$ cat config.mk
export PLATFORM = asap7
export DESIGN_NAME = clk_gate_sched_ctrl
export DESIGN_NICKNAME = d
export VERILOG_FILES = /design/src/rtl/clk_gate_sched_ctrl.sv
export SDC_FILE = /design/constraint.sdc
export NUM_CORES = 1
export LEC_CHECK = 0
export ABC_CLOCK_PERIOD_IN_PS = 480
export BUFFER_PORTS_ARGS = -buffer_cell BUFx4_ASAP7_75t_R
export CAP_MARGIN = 10
export CORE_UTILIZATION = 45
export CORNER = TC
export CTS_CLUSTER_DIAMETER = 20
export DETAILED_ROUTE_END_ITERATION = 8
export GPL_ROUTABILITY_DRIVEN = 1
export PLACE_DENSITY = 0.69
export RECOVER_POWER = 100
export SETUP_SLACK_MARGIN = 5.0
export SYNTH_ARGS = -nofsm -noshare
export SYNTH_HDL_FRONTEND = slang
export SYNTH_SLANG_ARGS = --single-unit
$ cat constraint.sdc
# times in ps, capacitances in fF
create_clock -name clk_osc_100k -period 480 [get_ports clk_osc_100k]
set_clock_uncertainty 20 [all_clocks]
set_input_delay 48 -clock clk_osc_100k [delete_from_list [all_inputs] [get_ports clk_osc_100k]]
set_output_delay 48 -clock clk_osc_100k [all_outputs]
set_load 2 [all_outputs]
$ cat src/rtl/clk_gate_sched_ctrl.sv
// rtl/clk_gate_sched_ctrl.sv - ADC scheduler HF clock-enable controller on the 100 kHz oscillator clock
// Gated/running/hold-off FSM with wake capture and saturating gating statistics.
module clk_gate_sched_ctrl #(
  parameter int                NUM_REQ     = 3,
  parameter int                CSEL_W      = 2,
  parameter logic [CSEL_W-1:0] SLEEP_SEL   = CSEL_W'(1),
  parameter int                HOLD_CYCLES = 4,
  parameter int                CNT_W       = 16
) (
  input  logic                 clk_osc_100k,
  input  logic                 reset,
  input  logic [NUM_REQ-1:0]   ungate_req,
  input  logic [NUM_REQ-1:0]   ungate_mask,
  input  logic                 reset_timer_done,
  input  logic                 adc_run,
  input  logic                 en_sleepmode,
  input  logic [CSEL_W-1:0]    clock_select,
  input  logic                 dis_hfclock_gating,
  input  logic                 cnt_clr,
  output logic                 clk_en,
  output logic [1:0]           gate_state,
  output logic                 wake_pulse,
  output logic [NUM_REQ+3:0]   wake_src,
  output logic [CNT_W-1:0]     gate_events,
  output logic [CNT_W-1:0]     active_cycles
);

  localparam int HOLD_W = (HOLD_CYCLES > 1) ? $clog2(HOLD_CYCLES) : 1;
  localparam logic [HOLD_W-1:0] HOLD_INIT = HOLD_W'((HOLD_CYCLES > 0) ? HOLD_CYCLES - 1 : 0);

  typedef enum logic [1:0] {
    GATED   = 2'd0,
    RUNNING = 2'd1,
    HOLDOFF = 2'd2
  } state_e;

  state_e               state_q, state_d;
  logic [HOLD_W-1:0]    hold_q, hold_d;
  logic                 clk_en_q, clk_en_d;
  logic                 wake_pulse_q, wake_pulse_d;
  logic [NUM_REQ+3:0]   wake_src_q, wake_src_d;
  logic [CNT_W-1:0]     gate_events_q, gate_events_d;
  logic [CNT_W-1:0]     active_cycles_q, active_cycles_d;

  logic                 sleep_run;
  logic [NUM_REQ-1:0]   req_masked;
  logic                 req_any;
  logic [NUM_REQ+3:0]   src_vec;
  logic                 gate_evt;

  assign sleep_run  = !en_sleepmode && (clock_select != SLEEP_SEL);
  assign req_masked = ungate_req & ungate_mask;
  assign req_any    = (|req_masked) | reset_timer_done | adc_run | sleep_run | dis_hfclock_gating;
  assign src_vec    = {req_masked, reset_timer_done, adc_run, sleep_run, dis_hfclock_gating};

  always_comb begin
    state_d      = state_q;
    hold_d       = hold_q;
    wake_pulse_d = 1'b0;
    wake_src_d   = wake_src_q;
    unique case (state_q)
      GATED: begin
        if (req_any) begin
          state_d      = RUNNING;
          wake_pulse_d = 1'b1;
          wake_src_d   = src_vec;
        end
      end
      RUNNING: begin
        if (!req_any) begin
          if (HOLD_CYCLES == 0) begin
            state_d = GATED;
          end else begin
            state_d = HOLDOFF;
            hold_d  = HOLD_INIT;
          end
        end
      end
      HOLDOFF: begin
        // A returning request cancels the hold-off without being treated as a wake.
        if (req_any) begin
          state_d = RUNNING;
          hold_d  = '0;
        end else if (hold_q == '0) begin
          state_d = GATED;
        end else begin
          hold_d = hold_q - 1'b1;
        end
      end
      default: begin
        state_d = GATED;
        hold_d  = '0;
      end
    endcase
  end

  assign clk_en_d = (state_d != GATED);
  assign gate_evt = (state_q != GATED) && (state_d == GATED);

  always_comb begin
    gate_events_d   = gate_events_q;
    active_cycles_d = active_cycles_q;
    if (cnt_clr) begin
      gate_events_d   = '0;
      active_cycles_d = '0;
    end else begin
      if (gate_evt && (gate_events_q != {CNT_W{1'b1}})) begin
        gate_events_d = gate_events_q + 1'b1;
      end
      if (clk_en_q && (active_cycles_q != {CNT_W{1'b1}})) begin
        active_cycles_d = active_cycles_q + 1'b1;
      end
    end
  end

  always_ff @(posedge clk_osc_100k) begin
    if (reset) begin
      state_q         <= GATED;
      hold_q          <= '0;
      clk_en_q        <= 1'b0;
      wake_pulse_q    <= 1'b0;
      wake_src_q      <= '0;
      gate_events_q   <= '0;
      active_cycles_q <= '0;
    end else begin
      state_q         <= state_d;
      hold_q          <= hold_d;
      clk_en_q        <= clk_en_d;
      wake_pulse_q    <= wake_pulse_d;
      wake_src_q      <= wake_src_d;
      gate_events_q   <= gate_events_d;
      active_cycles_q <= active_cycles_d;
    end
  end

  assign clk_en        = clk_en_q;
  assign gate_state    = state_q;
  assign wake_pulse    = wake_pulse_q;
  assign wake_src      = wake_src_q;
  assign gate_events   = gate_events_q;
  assign active_cycles = active_cycles_q;

endmodule

==> results.json, run 1 <==
{
  "place_area_um2": 41.13,
  "grt_usage_pct": 6.953,
  "clock_path_buffers": 2,
  "hpwlAfterDp_um": 477.7,
  "cap_violations": 0,
  "io_buffers": 57,
  "cp.required_ps": 505,
  "wirelength_um": 626,
  "ff2ff_path_depth": 5,
  "fin_crit_ps": 333.9,
  "r2r_slack_ps": 146,
  "fin_nets": 343,
  "path_max_fanout": 6,
  "wl_per_cell_um": 1.593,
  "fin_util_pct": 56.17,
  "synthCells": 277,
  "cts_buffers": 5,
  "slew_violations": 0,
  "antenna_cells": 0,
  "grt_pass1_vias": 2400,
  "power_density_nw_per_um2": 4975,
  "synthSimpleGateAreaFrac_pct": 26.38,
  "hold_buffers": 1,
  "fmax_mhz": 2995,
  "synth_seq_area_share_pct": 37.99,
  "rows": 32,
  "worstSetupStartpointType": "register",
  "dieArea_um2": 115.8,
  "drive_gt1_share_pct": 34.04,
  "slew-limit-headroom_pct": 41.47,
  "clk_pin_slew_ps": 43,
  "final.setup.tns_ps": 0,
  "arrival_ps": 359,
  "synth_top_cell_by_area": "DFFHQNx1",
  "status": "complete, no violations",
  "postSynthAreaPerCell_um2": 0.1247,
  "min_path_type": "input pin to register",
  "grt.overflow.total": 0,
  "grt_start_max_net_pins": 27,
  "synth_area_um2": 34.54,
  "place.gp.congestion": 0.5299,
  "cts_setup_buffers": 0,
  "firstDrtPassIters": 4,
  "fp.dieW_um": 10.76,
  "final_area_um2": 42.19,
  "first_iter_violations": 36,
  "coreArea_um2": 75.12,
  "die-height_um": 10.76,
  "htreeDepth": 2,
  "setup.worst_path.start": "active_cycles[0]",
  "synth.area.top_cells": "DFFHQNx1 38%, INVx1 6.2%, OA211x2 5.4%",
  "cp-endpoint": "active_cycles[13]",
  "fillCellCount": 412,
  "start_util_pct": 45.98,
  "cts.sinks": 45,
  "synth-xor-area-share_pct": 1.857,
  "yosys_register_bits": 45,
  "period_share_pct": 69.56,
  "synth_top_area_share_pct": 37.99,
  "max-vdd-ir-drop_uv": 1672,
  "synth_nets": 292,
  "tightestPinTransition_ps": 187.3,
  "cts_tree": "done",
  "worstReg2RegStart": "active_cycles[0]",
  "boundaryPins": 58,
  "synth_fa_ha_area_share_pct": 0,
  "area_delta_synth_final_pct": 22.16,
  "rr_endpoint": "active_cycles[13]",
  "insertion_delay_ps": 56,
  "p_leak_nw": 40.22,
  "critPathCaptureType": "register",
  "cts-resized-gates": 0,
  "hold_violations": 0,
  "layout_common_cells": "57 x BUFx4, 49 x INVx1, 45 x DFFHQNx1",
  "synth_compound_area_share_pct": 24.40,
  "synth.yosys.warnings": 1,
  "path_class": "register to register",
  "rsz0062_at_grt": "no",
  "ant_nets": 0,
  "finalSetupViolCount": 0,
  "grt_first_pass_wirelength_mm": 1.048,
  "viasPerCell": 6.354,
  "route.detailed.drc": 0,
  "synth_comb_area_leader": "simple AND/OR/NAND/NOR gates",
  "final_common_cell": "BUFx4",
  "ctsRootBufferMaster": "BUFx2",
  "yosysUniqueCellTypes": 26,
  "vias": 2497
}
## cells in the mapped netlist (all sizes together)
master  count
AND5        2
AO22        1
OA31        1
AND2        5
NOR2        5
AOI211      5
NAND3       1
AND3       15
OR3        12
NAND2      19
INV        49
AO21       19
BUF        14
OR5         5
OAI21       8
OR4        13
OA211      16
AO31        2
XNOR2       4
OA21        8
AOI21      11
OR2         9
NOR3        7
DFFHQN     45
AO222       1
## flip-flops by register name, indices dropped and copies added, names as in the netlist
name           count
gate_state         2
active_cycles     16
wake_pulse         1
gate_events       16
hold_q             2
wake_src           7
clk_en             1
## per-layer routing
metal	track usage [%]	wire length, um	vias to the layer above
M1	-	-	1051
M2	15.66	254	1302
M3	12.87	286	116
M4	3.407	61	28
M5	2.236	23	0
M6	0	0	0
M7	0	0	-
## worst min path at each step
stage          slack (ps)               from                end  depth (start not counted)
2_1_floorplan          32  active_cycles[15]  active_cycles[15]                          1
4_1_cts                 2              reset          hold_q[0]                          3
3_3_place_gp           33  active_cycles[15]  active_cycles[15]                          1
3_5_place_dp           34  active_cycles[15]  active_cycles[15]                          1
5_1_grt                 1              reset          hold_q[0]                          3
6_report                4              reset          hold_q[0]                          3
## critical path: stages (launching register included)
cell and delay [ps]:
DFFHQNx1 82, OR4x1 56, OR4x1 56, OR5x1 57, XNOR2x2 32, AND2x2 19
## final cells by class
type                       instances  area, um2  area share (%)
multi-input combinational        169      18.18           43.09
sequential                        45      13.12           31.10
timing repair buffer              58      5.890           13.96
clock buffer                       7     0.9185           2.177
clock inverter                     1    0.07290          0.1728
tap                               64      1.866           4.423
inverter                          49      2.143           5.079
## logic make-up (layout without fill, tap and decap cells)
logic type,after synthesis,count (layout)
XOR/XNOR,4,4
flip-flops,45,45
AO/OA/AOI/OAI,72,72
AND/OR/NAND/NOR,93,93
buffers and inverters,63,115
## report_power, final
group / switching, W / internal, W
sequential: 0.00000204 / 0.000112
combinational: 0.0000117 / 0.0000109
clock: 0.0000373 / 0.0000359
## per-stage QoR
stage	total power, W	instances	setup slack (ps)	hold slack [ps]
after global routing	0.0002160	393	138.3	1.436
final	0.0002099	393	146.1	4.185
after CTS	0.0002118	393	146.6	1.823
after detailed placement	0.0001418	384	151.1	33.91
after global placement	0.0001418	384	154.6	33.36
after floorplan	0.0001342	277	170.7	31.90
Power figures use the tool's default switching activity.
==> run 2, diff against run 1 <==
ABC_CLOCK_PERIOD_IN_PS = 290   (was 480)
PLACE_DENSITY = 0.72   (was 0.69)
clock period = 290 ps   (was 480 ps; I/O delays follow)
==> results.json, run 2 (synthesis results as in run 1) <==
{
  "status": "complete, no violations",
  "cts_tree": "done",
  "path_max_fanout": 4,
  "path_cells": "OR4x1 -> OR4x1 -> OR5x1 -> OR2x2 -> OA211x2",
  "ff2ff_path_depth": 5,
  "min_path_type": "input pin to register",
  "power_density_nw_per_um2": 7222,
  "slew-limit-headroom_pct": 74.32,
  "htreeDepth": 2,
  "io_buffers": 57,
  "dpl_worst_slack_ps": -13.86,
  "start_util_pct": 45.98,
  "cts_buffers": 5,
  "dieArea_um2": 115.8,
  "arrival_ps": 322,
  "coreArea_um2": 75.12,
  "path_class": "register to register",
  "r2r_slack_ps": 4,
  "place_area_um2": 43.64,
  "p_leak_nw": 45.77,
  "grt_first_pass_wirelength_mm": 1.151,
  "drive_gt1_share_pct": 41.94,
  "hpwlAfterDp_um": 534.6,
  "grt_pass1_vias": 2615,
  "max-vdd-ir-drop_uv": 2525,
  "worstReg2RegStart": "active_cycles[3]",
  "critPathCaptureType": "register",
  "layout_common_cells": "57 x BUFx4, 49 x INVx1, 45 x DFFHQNx1",
  "grt_usage_pct": 7.784,
  "fin_cells": 436,
  "grt_start_max_net_pins": 16,
  "die-height_um": 10.76,
  "ctsRootBufferMaster": "BUFx2",
  "cap_violations": 0,
  "ant_nets": 0,
  "wl_per_cell_um": 1.576,
  "insertion_delay_ps": 57,
  "hold_end": "hold_q[0]",
  "final.setup.tns_ps": 0,
  "hp-start": "reset",
  "cp_common_cell": "OR4x1",
  "boundaryPins": 58,
  "slowest_stage": "DFFHQNx1",
  "worstSetupStartpointType": "register",
  "slew_violations": 0,
  "rr_endpoint": "active_cycles[14]",
  "period_share_pct": 98.69,
  "fmax_mhz": 3494,
  "area_delta_synth_final_pct": 31.32,
  "cpPeakStageDelay_ps": 61,
  "place_inst": 412,
  "cts.sinks": 45,
  "rows": 32,
  "route.detailed.drc": 0,
  "fin_util_pct": 60.38,
  "fp.dieW_um": 10.76,
  "final_common_cell": "BUFx4",
  "firstDrtPassIters": 3,
  "final_area_um2": 45.36,
  "clock_path_buffers": 2,
  "place.gp.congestion": 0.5298,
  "finalSetupViolCount": 0,
  "fin_nets": 386,
  "tightestPinTransition_ps": 82.16,
  "first_iter_violations": 42,
  "cp.required_ps": 326,
  "antenna_cells": 0,
  "hold_violations": 0,
  "fin_crit_ps": 286.2,
  "viasPerCell": 6.209,
  "setup_ws_ps": 3.805,
  "vias": 2707,
  "clk_pin_slew_ps": 43,
  "hold_path_depth": 4,
  "wirelength_um": 687,
  "rsz0062_at_grt": "yes",
  "grt.overflow.total": 0
}
==> run 2: repair_timing <==
| action | 4_1_cts | 5_1_grt |
|---|---|---|
| pin swaps | 6 | 4 |
| hold buffers | 12 | 0 |
| setup buffers | 1 | 3 |
| endpoints found under the setup margin | 5 | 16 |
| endpoints found under the hold margin | 17 | 0 |
| resized for setup | 0 | 3 |
==> run 2: worst max path at each step <==
stage | cells past startpoint | slack (ps) | from | endpoint
after floorplan | 6 | -19 | active_cycles[0] | active_cycles[14]
after global placement | 5 | -10 | active_cycles[3] | active_cycles[13]
after detailed placement | 5 | -14 | active_cycles[3] | active_cycles[13]
after CTS | 5 | -7 | active_cycles[0] | active_cycles[14]
after global routing | 5 | -2 | active_cycles[3] | active_cycles[14]
final | 5 | 4 | active_cycles[3] | active_cycles[14]
==> run 2: final cells by class <==
class                      count  area, um2
fill                         412      29.76
multi-input combinational    169      18.20
timing repair buffer         101      9.317
sequential                    45      13.12
inverter                      49      2.143
clock buffer                   6     0.5686
clock inverter                 2     0.1458
tap                           64      1.866
==> run 2: worst max-delay path, delay by kind of cell (launching register included) <==
family | cells | cell delay (ps)
DFF | 1 | 61
AOI/OAI and AO/OA | 1 | 32
and+or+nand+nor | 4 | 171
==> run 2: through the flow <==
stage	hold slack (ps)	total power (W)
3_5_place_dp	33.43	0.0002371
2_1_floorplan	28.40	0.0002221
4_1_cts	1.824	0.0003300
5_1_grt	0.4478	0.0003372
6_report	3.540	0.0003276
3_3_place_gp	33.29	0.0002370
==> run 2: power breakdown <==
group / internal, W / switching (W)
Sequential: 0.000185 / 0.00000231
Clock: 0.0000350 / 0.0000612
Combinational: 0.0000219 / 0.0000217
Total: 0.000242 / 0.0000852
==> run 2: routing by layer <==
layer  track usage [%]  vias to the layer above  wire (um)
M4               3.228                       29         67
M1                   -                     1137          -
M3               15.60                      149        334
M5               2.311                        0         22
M6                   0                        0          0
M7                   0                        -          0
M2               16.81                     1392        263
==> run 3, diff against run 2 <==
CAP_MARGIN = not set   (was 10)
CTS_BUF_LIST = BUFx8_ASAP7_75t_R   (was not set)
==> results.json, run 3 (synthesis results as in run 1) <==
{
  "grt_use_m3_pct": 15.16,
  "critPathCaptureType": "register",
  "fin_nets": 378,
  "ant_nets": 0,
  "wirelength_um": 680,
  "viasPerCell": 6.306,
  "cp_common_cell": "OR4x1",
  "path_cells": "OR4x1 -> OR4x1 -> OR5x1 -> OR2x2 -> OA211x2",
  "vias": 2699,
  "coreArea_um2": 75.12,
  "rsz0062_at_grt": "yes",
  "insertion_delay_ps": 49,
  "fin_cells": 428,
  "grt_usage_pct": 7.645,
  "path_class": "register to register",
  "cts_buffers": 5,
  "layout_common_cells": "57 x BUFx4, 49 x INVx1, 45 x DFFHQNx1",
  "combPwrFrac_pct": 11.6,
  "clk_pin_slew_ps": 18,
  "grt_use_m4_pct": 3.587,
  "fin_crit_ps": 282.8,
  "antenna_cells": 0,
  "hpwlAfterDp_um": 534.6,
  "period_share_pct": 97.51,
  "worstSetupStartpointType": "register",
  "dieArea_um2": 115.8,
  "boundaryPins": 58,
  "p_sw_w": 0.00008773,
  "p_seq_share_pct": 53.0,
  "area_delta_synth_final_pct": 30.43,
  "setup_ws_ps": 7.213,
  "grt_pass1_vias": 2583,
  "pwr-share-clk_pct": 35.4,
  "place_inst": 412,
  "slowest_stage": "DFFHQNx1",
  "p_leak_nw": 45.37,
  "start_util_pct": 45.98,
  "final_common_cell": "BUFx4",
  "slew-limit-headroom_pct": 73.98,
  "grt_first_pass_wirelength_mm": 1.127,
  "cts.sinks": 45,
  "max-vdd-ir-drop_uv": 3183,
  "drive_gt1_share_pct": 40.38,
  "use_m2_pct": 16.19,
  "min_path_type": "input pin to register",
  "cts_tree": "done",
  "grt_start_max_net_pins": 16,
  "place.gp.congestion": 0.5298,
  "intPower_w": 0.0002703,
  "slew_violations": 0,
  "grt.overflow.total": 0,
  "fmax_mhz": 3536,
  "arrival_ps": 306,
  "tightestPinTransition_ps": 83.26,
  "firstDrtPassIters": 3,
  "route.detailed.drc": 0,
  "die-height_um": 10.76,
  "cap_violations": 0,
  "power_density_nw_per_um2": 7947,
  "htreeDepth": 2,
  "rows": 32,
  "clock_path_buffers": 2,
  "swShare_pct": 24.50,
  "cpPeakStageDelay_ps": 53,
  "finalSetupViolCount": 0,
  "first_iter_violations": 30,
  "cp.required_ps": 314,
  "fp.dieW_um": 10.76,
  "path_max_fanout": 4,
  "wl_per_cell_um": 1.589,
  "ctsRootBufferMaster": "BUFx8",
  "top_usage_layer": "M2",
  "status": "complete, no violations",
  "io_buffers": 57,
  "hold_violations": 0,
  "dpl_worst_slack_ps": -13.86
}
==> run 3: repair_timing <==
action                                  CTS  global route
cloned                                    0             0
hold buffers                              3             2
endpoints found under the setup margin    4             6
pin swaps                                 5             4
gates resized for setup                   0             2
setup buffers                             1             2
endpoints found under the hold margin     4             2
==> run 3: power by group through the flow <==
stage	sequential [W]	combinational (W)	clock, W
after global placement	0.000196	0.0000407	0
after floorplan	0.000196	0.0000257	0
after detailed placement	0.000196	0.0000409	0
after global routing	0.000190	0.0000436	0.000134
after CTS	0.000190	0.0000417	0.000128
final	0.000190	0.0000416	0.000127
==> run 3: worst max-delay path, delay by kind of cell, from the launching register on <==
family | cells | cell delay [ps]
DFF | 1 | 53
and+or+nand+nor | 4 | 172
AOI/OAI and AO/OA | 1 | 32
==> run 3: area by class of cell <==
class / instances / area [um2]
sequential: 45 / 13.12
inverter: 49 / 2.143
multi-input combinational: 169 / 18.18
clock buffer: 5 / 0.8748
clock inverter: 3 / 0.2041
timing repair buffer: 93 / 8.661
fill: 416 / 30.06
tap: 64 / 1.866
==> run 3: metrics by stage <==
stage	utilization [%]	TNS, ps	hold WS [ps]	total power, W	instance area [um2]
floorplan	-	-59.88	28.40	0.0002221	34.63
global placement	58.09	-24.98	33.29	0.0002370	43.64
detailed placement	58.09	-32.59	33.43	0.0002371	43.64
CTS	59.94	-8.740	0.6289	0.0003592	45.02
global route	59.98	0	0.7979	0.0003670	45.05
finish	59.98	0	1.840	0.0003580	45.05
==> run 3: path summary, 6_finish.rpt <==
kind	start	end	slack [ps]	depth (start not counted)
hold reg to reg	active_cycles[15]	active_cycles[15]	33	1
setup / recovery	active_cycles[3]	active_cycles[14]	7	5
hold / removal	reset_timer_done	wake_src[3]	2	2
setup reg to reg	active_cycles[3]	active_cycles[14]	7	5
==> run 3: routing by layer <==
metal | vias up | wire length [um]
M1 | 1121 | -
M2 | 1422 | 261
M3 | 125 | 332
M4 | 31 | 63
M5 | 0 | 23
M6 | 0 | 0
M7 | - | 0
